<file path="src/rtl/ser_rx.sv">
// ser_rx: LSB-first serial receiver, 2-flop input sync, valid/ready output.
// Optional even-parity bit and perr output when SER_RX_PARITY_EN is defined.
module ser_rx #(
  parameter int W   = 8,
  parameter int DIV = 16
) (
  input  logic         clk,
  input  logic         rst,
  input  logic         rxd,
  input  logic         ready,
  output logic [W-1:0] data,
  output logic         valid,
  output logic         ferr,
`ifdef SER_RX_PARITY_EN
  output logic         perr,
`endif
  output logic         ovr
);

  localparam int CW = $clog2(DIV);
  localparam int IW = (W > 1) ? $clog2(W) : 1;
  localparam logic [CW-1:0] HALF = CW'(DIV/2 - 1);
  localparam logic [CW-1:0] FULL = CW'(DIV - 1);
  localparam logic [IW-1:0] LAST = IW'(W - 1);

  typedef enum logic [2:0] {
    IDLE,
    START,
    DATA,
`ifdef SER_RX_PARITY_EN
    PAR,
`endif
    STOP,
    BRK
  } state_t;

  state_t        state_q;
  logic          s1_q;
  logic          rxs_q;
  logic [CW-1:0] cnt_q;
  logic [IW-1:0] idx_q;
  logic [W-1:0]  sh_q;
  logic [W-1:0]  sh_d;
  logic [W-1:0]  data_q;
  logic          valid_q;
  logic          ferr_q;
  logic          ovr_q;
  logic          par_ok;
  logic          tick;
  logic          hs;

  assign tick = (cnt_q == '0);
  assign hs   = valid_q && ready;
  // shift toward bit 0, new sample enters at the MSB
  assign sh_d = (sh_q >> 1) | (W'(rxs_q) << (W - 1));

`ifdef SER_RX_PARITY_EN
  logic pbad_q;
  logic perr_q;
  assign par_ok = !pbad_q;
  assign perr   = perr_q;
`else
  assign par_ok = 1'b1;
`endif

  // two-flop synchronizer, idle-high after reset
  always_ff @(posedge clk or posedge rst) begin
    if (rst) begin
      s1_q  <= 1'b1;
      rxs_q <= 1'b1;
    end else begin
      s1_q  <= rxd;
      rxs_q <= s1_q;
    end
  end

  // frame FSM, bit timer, shift register and output handshake
  always_ff @(posedge clk or posedge rst) begin
    if (rst) begin
      state_q <= IDLE;
      cnt_q   <= '0;
      idx_q   <= '0;
      sh_q    <= '0;
      data_q  <= '0;
      valid_q <= 1'b0;
      ferr_q  <= 1'b0;
      ovr_q   <= 1'b0;
`ifdef SER_RX_PARITY_EN
      pbad_q  <= 1'b0;
      perr_q  <= 1'b0;
`endif
    end else begin
      ferr_q <= 1'b0;
`ifdef SER_RX_PARITY_EN
      perr_q <= 1'b0;
`endif
      if (hs) begin
        valid_q <= 1'b0;
        ovr_q   <= 1'b0;
      end
      if (state_q != IDLE && state_q != BRK && !tick)
        cnt_q <= cnt_q - 1'b1;
      unique case (state_q)
        IDLE: begin
          if (!rxs_q) begin
            state_q <= START;
            cnt_q   <= HALF;
          end
        end
        START: begin
          if (tick) begin
            if (!rxs_q) begin
              state_q <= DATA;
              cnt_q   <= FULL;
              idx_q   <= '0;
            end else begin
              state_q <= IDLE;
            end
          end
        end
        DATA: begin
          if (tick) begin
            sh_q  <= sh_d;
            cnt_q <= FULL;
            if (idx_q == LAST) begin
`ifdef SER_RX_PARITY_EN
              state_q <= PAR;
`else
              state_q <= STOP;
`endif
            end else begin
              idx_q <= idx_q + 1'b1;
            end
          end
        end
`ifdef SER_RX_PARITY_EN
        PAR: begin
          if (tick) begin
            pbad_q  <= (^sh_q) ^ rxs_q;
            perr_q  <= (^sh_q) ^ rxs_q;
            cnt_q   <= FULL;
            state_q <= STOP;
          end
        end
`endif
        STOP: begin
          if (tick) begin
            if (rxs_q) begin
              state_q <= IDLE;
              if (par_ok) begin
                if (!valid_q || ready) begin
                  data_q  <= sh_q;
                  valid_q <= 1'b1;
                end else begin
                  ovr_q <= 1'b1;
                end
              end
            end else begin
              ferr_q  <= 1'b1;
              state_q <= BRK;
            end
          end
        end
        BRK: begin
          if (rxs_q)
            state_q <= IDLE;
        end
        default: state_q <= IDLE;
      endcase
    end
  end

  assign data  = data_q;
  assign valid = valid_q;
  assign ferr  = ferr_q;
  assign ovr   = ovr_q;

endmodule

</file>
<file path="config.mk">
export PLATFORM = ihp-sg13g2
export DESIGN_NAME = ser_rx
export DESIGN_NICKNAME = d
export VERILOG_FILES = /design/src/rtl/ser_rx.sv
export SDC_FILE = /design/constraint.sdc
export NUM_CORES = 1
export LEC_CHECK = 0
export BUFFER_PORTS_ARGS = -buffer_cell sg13g2_buf_2
export CORE_ASPECT_RATIO = 1.4
export CORE_MARGIN = 18
export CORE_UTILIZATION = 35
export CTS_BUF_LIST = sg13g2_buf_8
export DETAILED_ROUTE_END_ITERATION = 10
export HOLD_SLACK_MARGIN = 0.03
export PLACE_DENSITY_LB_ADDON = 0.15
export SETUP_SLACK_MARGIN = 0.05
export SLEW_MARGIN = 20
export SYNTH_ARGS = -nofsm -noshare
export SYNTH_HDL_FRONTEND = slang
export SYNTH_SLANG_ARGS = --single-unit
</file>
<file path="constraint.sdc">
create_clock -name clk -period 1.8 [get_ports clk]
set_input_delay 0.09 -clock clk [delete_from_list [all_inputs] [get_ports clk]]
set_output_delay 0.09 -clock clk [all_outputs]
set_load 0.02 [all_outputs]
</file>
==> key figures, run 1 <==
Floorplanning
  • Ports: 15
  • Row count: 26
  • Core area: 7030 µm²
  • Die H: approximately 140 µm
  • Initial core utilization: 35.9%
  • Tap cells: 0
  • Die Area: ~15000 µm²
  • Chip width: ~110 µm

Final layout
  • Most frequent cells in the layout: dfrbpq_1, mux2_1, buf_2
  • Ant. Diodes: 0
  • Share of layout cells above drive strength 1: roughly 16%
  • Post-Layout Inst Area: 2910 µm²
  • Multi-input logic area: between 900 and 1000 µm²
  • Area delta synth->final: 15.1%
  • Total Nets Final: 158
  • Fill count: around 440
  • Most common cell after layout, fill and taps aside: dfrbpq_1
  • FF+latch area: about 1500 µm²
  • Non-Filler Instances: 153

Power
  • Seq pwr share: between 50% and 60%
  • Logic pwr share: roughly 16%
  • Internal Power: around 0.0016 W
  • Sw frac: between 20% and 30%
  • PD cells: about 720 nW/µm²
  • Clock Power Share: about a quarter
  • Sw Pwr: between 0.0004 and 0.0005 W
  • VDD IR max: about 2.6 mV
  • LEAKAGE: 271 nW

Critical path
  • CP required: roughly 1.9 ns
  • Delay-heaviest family, CP: simple AND/OR/NAND/NOR gates
  • CP max stage delay: approximately 0.23 ns
  • Crit. Startpoint: cnt_q[0]
  • Critical Path AT: approximately 1.4 ns
  • Crit-path max FO: 8
  • CP Cell Sequence: or4_1, buf_1, nor4_2, nand2_2, mux2_1
  • Reg-to-reg startpoint: cnt_q[0]
  • Crit path buffers/inverters: 1
  • Critical Path Start Type: register
  • Slowest-stage cell, CP: or4_1
  • CP endpoint kind: register
  • Setup CP Type: register to register

Timing
  • Final worst-path setup slack: slightly below 0.5 ns
  • Final setup fails: 0
  • Fmax: 766 MHz
  • Setup TNS: 0 ns
  • Slew Viols, Final: 0
  • Slew HR: between 80 and 90%
  • Skew final: about 0.0043 ns
  • Max-fanout violation count: 0
  • Worst hold slack: between 0.06 and 0.07 ns
  • Endpoints failing hold: 0
  • Fin crit period: ~1.3 ns
  • RSZ-0062 raised after global routing: no
  • Crit share post-route: ~73%
  • Worst-Margin Slew: around 0.26 ns

Placed design
  • Pre-CTS WS: 0.479 ns
  • Dpl cells: 142
  • Placed cell area: approximately 2700 µm²
  • GPL Wtd Cong: 0.436
  • Port Buf Inserts: 14
  • DPL Wire Length: roughly 2800 µm

Drt
  • Routed length on Metal2: between 2000 and 2500 µm
  • Violation count after the first detailed-routing iteration: a little under 90
  • Drt drc: 0
  • Vias: between 900 and 1000
  • Vias/cell: 6.41
  • WL per Instance: between 20 and 25 µm
  • ANT nets after route: 0
  • DR WL Metal3: 1610 µm
  • Final wirelength: 3730 µm
  • Routed wl Metal4: 92 µm
  • Drt pass-1 iters: 4

Run status
  • Status: finished, final reports clean

Synth
  • Post-Synthesis Cells: approximately 120
  • Synth Area per Inst: between 20 and 25 µm²
  • Seq/Total Area, Yosys: between 60% and 70%
  • Synth warn: 1
  • Synthesized area: about 2500 µm²
  • Top FF cell, synth: dfrbpq_1
  • Post-synth net total: between 100 and 150
  • Synth cell types: 25
  • Synthesized flop and latch total: 31

Min path
  • Hold Crit Start: ready
  • Hold Crit Class: primary input to register

Clocking
  • Clock sink total: 31
  • Post_cts resized: 0
  • Worst-path clk slew: 0.02 ns
  • Clk root buf: buf_8
  • CTS tree: built
  • Htree depth: 3
  • Clock Latency Late Sink: roughly 0.17 ns
  • CTS Buf Count: 9
  • Clock Tree Buf Depth: 2

Global routing
  • Initial antenna violation count: 0
  • Vias in the first global route: a little over 1000
  • Largest net degree at the start of global routing: 9
  • First-pass GRT wire length: a little over 6000 µm
  • GRT Resource Usage Total: approximately 4.0%
  • GRT overflow: 0

Flow run
  • Max-cap viol count: 0
==> power by group through the flow <==
| stage | Clock, W | Combinational, W | Sequential (W) |
|---|---|---|---|
| 3_5_place_dp | 0 | 0.000338 | 0.00122 |
| 5_1_grt | 0.000602 | 0.000379 | 0.00122 |
| 4_1_cts | 0.000570 | 0.000341 | 0.00121 |
| 3_3_place_gp | 0 | 0.000335 | 0.00122 |
| 6_report | 0.000556 | 0.000339 | 0.00121 |
| 2_1_floorplan | 0 | 0.000268 | 0.00120 |
==> cell usage after synthesis (2+ instances only) <==
cell	n	area, µm²
nand3_1	4	36.3
buf_1	3	21.8
mux2_1	18	327
nor3_1	8	72.6
a22oi_1	3	32.5
a21oi_1	3	27.2
inv_1	9	49.0
nand2_1	6	43.5
o21ai_1	8	72.6
or4_1	3	43.5
a221oi_1	2	29.0
dfrbpq_1	31	1520
nand2b_1	6	54.4
nor2b_1	2	18.1
nor2_1	8	58.1
==> final timing paths <==
check                                 to  slack [ns]  cells after the start
min in group asynchronous        data[3]        0.23                      2
worst min register to register     rxs_q        0.19                      0
worst min-delay path                 ovr        0.07                      2
max in group asynchronous       cnt_q[3]        1.11                      4
worst max register to register   data[6]        0.49                      5
worst max-delay path             data[6]        0.49                      5
==> per-layer routing <==
layer   global-route usage [%]  part of all wire [%]  vias to the layer above
Metal1                       -                     -                      521
Metal2                    10.4                    54                      435
Metal3                    6.14                    43                       25
Metal4                       0                   2.5                        0
Metal5                       0                     0                        -
==> through the flow <==
stage	power (W)	utilization [%]
finish	0.00210	41.4
global route	0.00220	41.4
CTS	0.00212	41.4
detailed placement	0.00156	38.0
global placement	0.00155	38.0
floorplan	0.00147	-
==> sequential cells by signal, summed over array words and instances, names as in the netlist <==
register	flops
cnt_q	4
ferr	1
s1_q	1
state_q	3
sh_q	8
valid	1
idx_q	3
ovr	1
rxs_q	1
data	8
==> cells by family after synthesis <==
logic type | share of synthesized area (%)
buffers and inverters | 3.74
muxes | 12.9
DFF | 60.1
AOI/OAI and AO/OA | 6.89
and+or+nand+nor | 16.3
==> layout make-up <==
| type | instances | area share [%] |
|---|---|---|
| clock buffer | 9 | 7.30 |
| clock inverter | 1 | 0.187 |
| inverter | 9 | 1.69 |
| multi-input combinational | 79 | 31.4 |
| sequential | 31 | 52.2 |
| timing repair buffer | 24 | 7.18 |
==> repair_timing <==
action / in CTS / in global routing
hold buffers: 1 / 0
setup buffers: 0 / 0
endpoints found under the setup margin: 0 / 0
endpoints found under the hold margin: 1 / 0
(Power assumes the default switching activity.)
==> run 2, diff against run 1 <==
- ABC_AREA: not set -> 1
- clock period: 1.8 -> 1.1 ns (I/O delays scaled with it)
==> run 2 against run 1 <==
  * Sequential cell count is the same
  * Register-to-register slack lost 0.40 ns
  * Power rose by 51%
  * Critical endpoint is now idx_q[1]
  * Largest cell class unchanged
  * Largest power group unchanged
==> key figures, run 2 <==
Critical path
  • Critical Path AT: 1.05 ns
  • Slowest-stage cell, CP: dfrbpq_2
  • Setup CP Type: register to register
  • Crit-path max FO: 4
  • Crit-path most repeated cell: nand2_1
  • Crit. Startpoint: cnt_q[0]
  • CP required: 1.15 ns
  • Reg-to-reg startpoint: cnt_q[0]
  • CP endpoint kind: register
  • Reg2Reg Depth: 9
  • Critical Path Start Type: register
  • CP max stage delay: approximately 0.19 ns
  • CP Cell Sequence: nor2_2, nand3_1, buf_2, inv_2, nand2_2, nor2b_2, inv_1, nand2_1, nand2_1

Floorplanning
  • Ports: 15
  • Die Area: around 15000 µm²
  • Row count: 26
  • Chip width: 108 µm
  • Core area: around 7000 µm²
  • Tap cells: 0
  • Initial core utilization: between 30 and 40%
  • Die H: between 100 and 150 µm

Global routing
  • Largest net degree at the start of global routing: 9
  • First-pass GRT wire length: between 6000 and 7000 µm
  • GRT Resource Usage Total: 3.93%
  • Initial antenna violation count: 0
  • Vias in the first global route: about 1000
  • GRT overflow: 0

Synth
  • XOR/XNOR Fraction of Synth Area: 0.567%
  • Synth cell types: 18
  • Mux cell area share after synthesis: under 10%
  • Largest family of logic cells by synthesized area: simple AND/OR/NAND/NOR gates
  • Post-Synthesis Cells: between 150 and 200
  • Seq/Total Area, Yosys: 59.3%
  • Commonest cells in the netlist: nand2_1, dfrbpq_1, inv_1, nand3_1, nor2_1
  • Post-synth net total: approximately 160
  • Synth area leaders: dfrbpq_1, nand2_1, nand3_1, mux2_1, nor2_1
  • Top cell type by total area after synthesis: dfrbpq_1
  • Synth top area share: about 60%
  • Top FF cell, synth: dfrbpq_1
  • Synth warn: 1
  • Most frequent cell after synthesis: nand2_1
  • Synth Area per Inst: approximately 17 µm²
  • Compound-Gate Fraction of Synth Area: just under 3%
  • Synthesized area: around 2600 µm²
  • Synthesized flop and latch total: 31
  • Simple-Gate Fraction of Synth Area: approximately 27%

Timing
  • Slew HR: around 91%
  • RSZ-0062 raised after global routing: yes
  • Max-fanout violation count: 0
  • Fin crit period: approximately 1.0 ns
  • Endpoints failing hold: 0
  • Slew Viols, Final: 0
  • Fmax: ~1000 MHz
  • Worst hold slack: around 0.075 ns
  • Final setup fails: 0
  • Skew final: 0.00235 ns
  • Worst-Margin Slew: roughly 0.22 ns
  • Crit share post-route: 91.0%
  • Setup TNS: 0 ns

Drt
  • Violation count after the first detailed-routing iteration: 52
  • Final wirelength: about 3900 µm
  • Routed length on Metal2: 2290 µm
  • Drt pass-1 iters: 4
  • Vias/cell: ~5.4
  • Vias: roughly 1000
  • DR WL Metal3: between 1500 and 2000 µm
  • ANT nets after route: 0
  • Drt drc: 0
  • Routed wl Metal4: roughly 95 µm
  • WL per Instance: 20.3 µm

Flow run
  • Max-cap viol count: 0

Final layout
  • Multi-input logic area: 934 µm²
  • Ant. Diodes: 0
  • Non-Filler Instances: just under 200
  • Area delta synth->final: 20.0%
  • Most common cell after layout, fill and taps aside: nand2_1
  • Total Nets Final: ~200
  • FF+latch area: approximately 1500 µm²
  • Fin util: 43.5%
  • Fill count: 455
  • Most frequent cells in the layout: nand2_1, dfrbpq_1, buf_2
  • Share of layout cells above drive strength 1: 25.4%

Clocking
  • Htree depth: 3
  • Clk root buf: buf_8
  • CTS tree: built
  • Worst-path clk slew: ~0.020 ns
  • Clock Tree Buf Depth: 2
  • CTS Buf Count: 9
  • Clock Latency Late Sink: about 0.17 ns
  • Clock sink total: 31

Min path
  • Hold path depth: 4
  • Hold Crit Class: primary input to register
  • Hold Crit Start: ready

Placed design
  • Port Buf Inserts: 14
  • Dpl cells: 175
  • DPL Wire Length: about 2900 µm
  • GPL Wtd Cong: between 0.4 and 0.5

Power
  • PD cells: around 1000 nW/µm²
  • LEAKAGE: approximately 260 nW
  • VDD IR max: 7.85 mV

Run status
  • Status: finished, final reports clean
## run 2: worst paths after layout
path | slack (ns) | end
setup reg to reg | 0.1 | idx_q[1]
hold / removal | 0.08 | ovr
max in group asynchronous | 0.59 | state_q[1]
min in group asynchronous | 0.22 | idx_q[0]
hold reg to reg | 0.19 | rxs_q
setup / recovery | 0.1 | idx_q[1]
## run 2: metrics by stage
step	setup WS, ns	power, W	instance area [µm²]
4_1_cts	0.0532	0.00317	2960
6_report	0.0988	0.00319	3080
3_5_place_dp	0.0192	0.00224	2720
2_1_floorplan	0.169	0.00212	2560
5_1_grt	0.0113	0.00333	3080
3_3_place_gp	0.0492	0.00223	2720
## run 2: what timing repair did
item                                   in CTS  in global routing
gates resized for setup                     1                 16
endpoints found under the hold margin       1                  0
setup buffers                               0                  7
setup endpoints to repair                   7                 27
pin swaps                                   0                 13
hold buffers                                1                  0
## run 2: critical path, delay by kind of cell, from the launching register on
family | cells | cell delay (ns)
buffers and inverters | 3 | 0.22
DFF | 1 | 0.19
and+or+nand+nor | 6 | 0.47
## run 2: cells by family (layout without fill, tap and decap cells)
kind of cell | Yosys count | count (layout)
and+or+nand+nor | 86 | 86
DFF | 31 | 31
xor gates and xnor gates | 1 | 1
AOI/OAI and AO/OA | 8 | 8
muxes | 6 | 6
buffers and inverters | 20 | 61
## run 2: area by class of cell
cell class | instances | area share, %
Inverter | 17 | 3.07
Sequential cell | 31 | 49.5
Multi-Input combinational cell | 101 | 30.4
Clock buffer | 9 | 6.90
Timing Repair Buffer | 34 | 9.97
Clock inverter | 1 | 0.177
## run 2: report_power, final
group          internal [W]  switching (W)
Clock              0.000601       0.000305
Combinational      0.000174       0.000286
Sequential          0.00174      0.0000798
Total               0.00252       0.000671
## run 2: routing by layer
| layer | up-vias | track usage [%] | share of wire (%) |
|---|---|---|---|
| Metal2 | 444 | 10.6 | 59 |
| Metal5 | - | 0 | 0 |
| Metal4 | 0 | 0 | 2.4 |
| Metal3 | 14 | 5.74 | 39 |
| Metal1 | 590 | - | - |
==> run 3, diff against run 2 <==
- CORE_ASPECT_RATIO: 1.4 -> not set
- CORE_UTILIZATION: 35 -> 50
==> run 3 against run 2 <==
  * First-iteration DRC count is 35% higher
  * Register-to-register slack got worse by 0.05 ns
  * Clock skew about the same
  * Power rose by 1.1%
  * Sequential power about the same
  * Critical path depth fell by 2
  * Combinational power up 8.3%
  * Cell count is 0.52% higher
  * Setup slack got worse by 0.047 ns
  * Sequential cell count stayed put
  * Worst hold slack better by 0.00067 ns
  * Critical path type unchanged
  * Critical endpoint is now cnt_q[1]
  * Largest power group unchanged
==> key figures, run 3 (same netlist as run 2, synthesis figures left out) <==
Timing
  • Final worst-path setup slack: 0.0519 ns
  • Skew final: about 0.0019 ns
  • Setup TNS: 0 ns
  • Max-fanout violation count: 0
  • Fmax: about 950 MHz
  • RSZ-0062 raised after global routing: yes
  • Slew HR: about 91%
  • Endpoints failing hold: 0
  • Worst-Margin Slew: about 0.23 ns
  • Fin crit period: between 1 and 1.5 ns
  • Slew Viols, Final: 0
  • Crit share post-route: 95.3%
  • Final setup fails: 0

Critical path
  • Reg-to-reg startpoint: cnt_q[0]
  • Critical Path AT: around 1.1 ns
  • Crit-path max FO: 4
  • CP endpoint kind: register
  • R2R Setup Slk: about 0.052 ns
  • R2r endpoint: cnt_q[1]
  • Setup CP Type: register to register
  • Critical Path Start Type: register
  • CP required: between 1 and 1.5 ns
  • Reg2Reg Depth: 7

Placed design
  • DPL Wire Length: 2860 µm
  • Port Buf Inserts: 14
  • Dpl cells: 174
  • Pre-CTS WS: roughly 0.058 ns
  • GPL Wtd Cong: 0.436

Global routing
  • Vias in the first global route: 1059
  • GRT overflow: 0
  • Initial antenna violation count: 0
  • Largest net degree at the start of global routing: 9
  • GRT Resource Usage Total: about 5.2%
  • First-pass GRT wire length: 6220 µm

Drt
  • Drt drc: 0
  • Routed wl Metal4: between 100 and 150 µm
  • Vias: around 1100
  • WL per Instance: 20.4 µm
  • Highest routed layer: Metal4
  • Violation count after the first detailed-routing iteration: 70
  • ANT nets after route: 0
  • Drt pass-1 iters: 4
  • Final wirelength: slightly below 4000 µm
  • DR WL Metal3: ~1400 µm
  • Vias/cell: between 5 and 6
  • Routed length on Metal2: between 2000 and 2500 µm

Clocking
  • Clock Tree Buf Depth: 2
  • Clk root buf: buf_8
  • CTS tree: built
  • Htree depth: 3
  • Clock Latency Late Sink: ~0.17 ns
  • Worst-path clk slew: approximately 0.020 ns
  • CTS Buf Count: 9
  • Clock sink total: 31

Floorplanning
  • Initial core utilization: a little over half
  • Core area: 4830 µm²
  • Chip width: ~110 µm
  • Ports: 15
  • Die H: 108 µm
  • Row count: 18
  • Tap cells: 0
  • Die Area: 11600 µm²

Power
  • VDD IR max: about 6.6 mV
  • PD cells: just over 1000 nW/µm²
  • LEAKAGE: approximately 120 nW
  • Total power: about 0.0032 W

Flow run
  • Max-cap viol count: 0

Final layout
  • Total Nets Final: between 150 and 200
  • Most common cell after layout, fill and taps aside: nand2_1
  • Ant. Diodes: 0
  • Share of layout cells above drive strength 1: between 20% and 30%
  • Most frequent cells in the layout: nand2_1, dfrbpq_1, buf_2
  • Non-Filler Instances: just under 200
  • Fill count: ~260
  • Area delta synth->final: 21.0%

Min path
  • Hold Crit Start: ready
  • Hold worst-path end: ovr
  • Hold path depth: 4
  • Hold Crit Class: primary input to register

Run status
  • Status: finished, final reports clean
## run 3: changes by cell type in the layout (fill, tap and decap cells not counted), sizes merged
| cell | before | now |
|---|---|---|
| buf | 42 | 43 |
## run 3: through the flow
step                      cell area (µm²)  hold WS, ns  util [%]
after floorplan                      2560        0.106         -
after global placement               2710        0.164      56.2
after detailed placement             2710        0.166      56.2
after CTS                            2950       0.0685      61.0
after global routing                 3100       0.0876      64.1
final                                3100       0.0757      64.1
## run 3: layer usage
layer / track usage, % / vias up
Metal1: - / 587
Metal2: 15.2 / 471
Metal3: 6.68 / 23
Metal4: 0 / 0
Metal5: 0 / -
## run 3: layout make-up
type / count / area, µm² / share of cell area (%)
timing repair buffer: 35 / 312 / 10.1
sequential: 31 / 1520 / 49.1
clock inverter: 1 / 5.44 / 0.176
multi-input combinational: 101 / 949 / 30.6
clock buffer: 9 / 212 / 6.85
inverter: 17 / 99.8 / 3.22
## run 3: timing repair
item	in CTS	in global routing
setup buffers	0	9
resized for setup	0	21
setup endpoints to repair	0	27
hold buffers	1	0
endpoints found under the hold margin	1	0
## run 3: worst max-delay path: stages, from the launching register on
cell and delay, ns:
dfrbpq_2 0.19, nor2_2 0.07, nand3_1 0.20, buf_2 0.15, buf_1 0.07, nand3_1 0.06, nor2b_1 0.12, nand2_1 0.06
## run 3: power by group
group	internal (W)	switching, W
clock	0.000601	0.000304
combinational	0.000191	0.000307
sequential	0.00174	0.0000821
## run 3: how the worst max path moves through the flow
| stage | startpoint | to | cells after the start |
|---|---|---|---|
| 2_1_floorplan | cnt_q[1] | sh_q[0] | 5 |
| 3_3_place_gp | cnt_q[0] | idx_q[1] | 9 |
| 3_5_place_dp | cnt_q[0] | idx_q[1] | 9 |
| 4_1_cts | cnt_q[0] | idx_q[1] | 9 |
| 5_1_grt | cnt_q[0] | data[6] | 6 |
| 6_report | cnt_q[0] | cnt_q[1] | 7 |
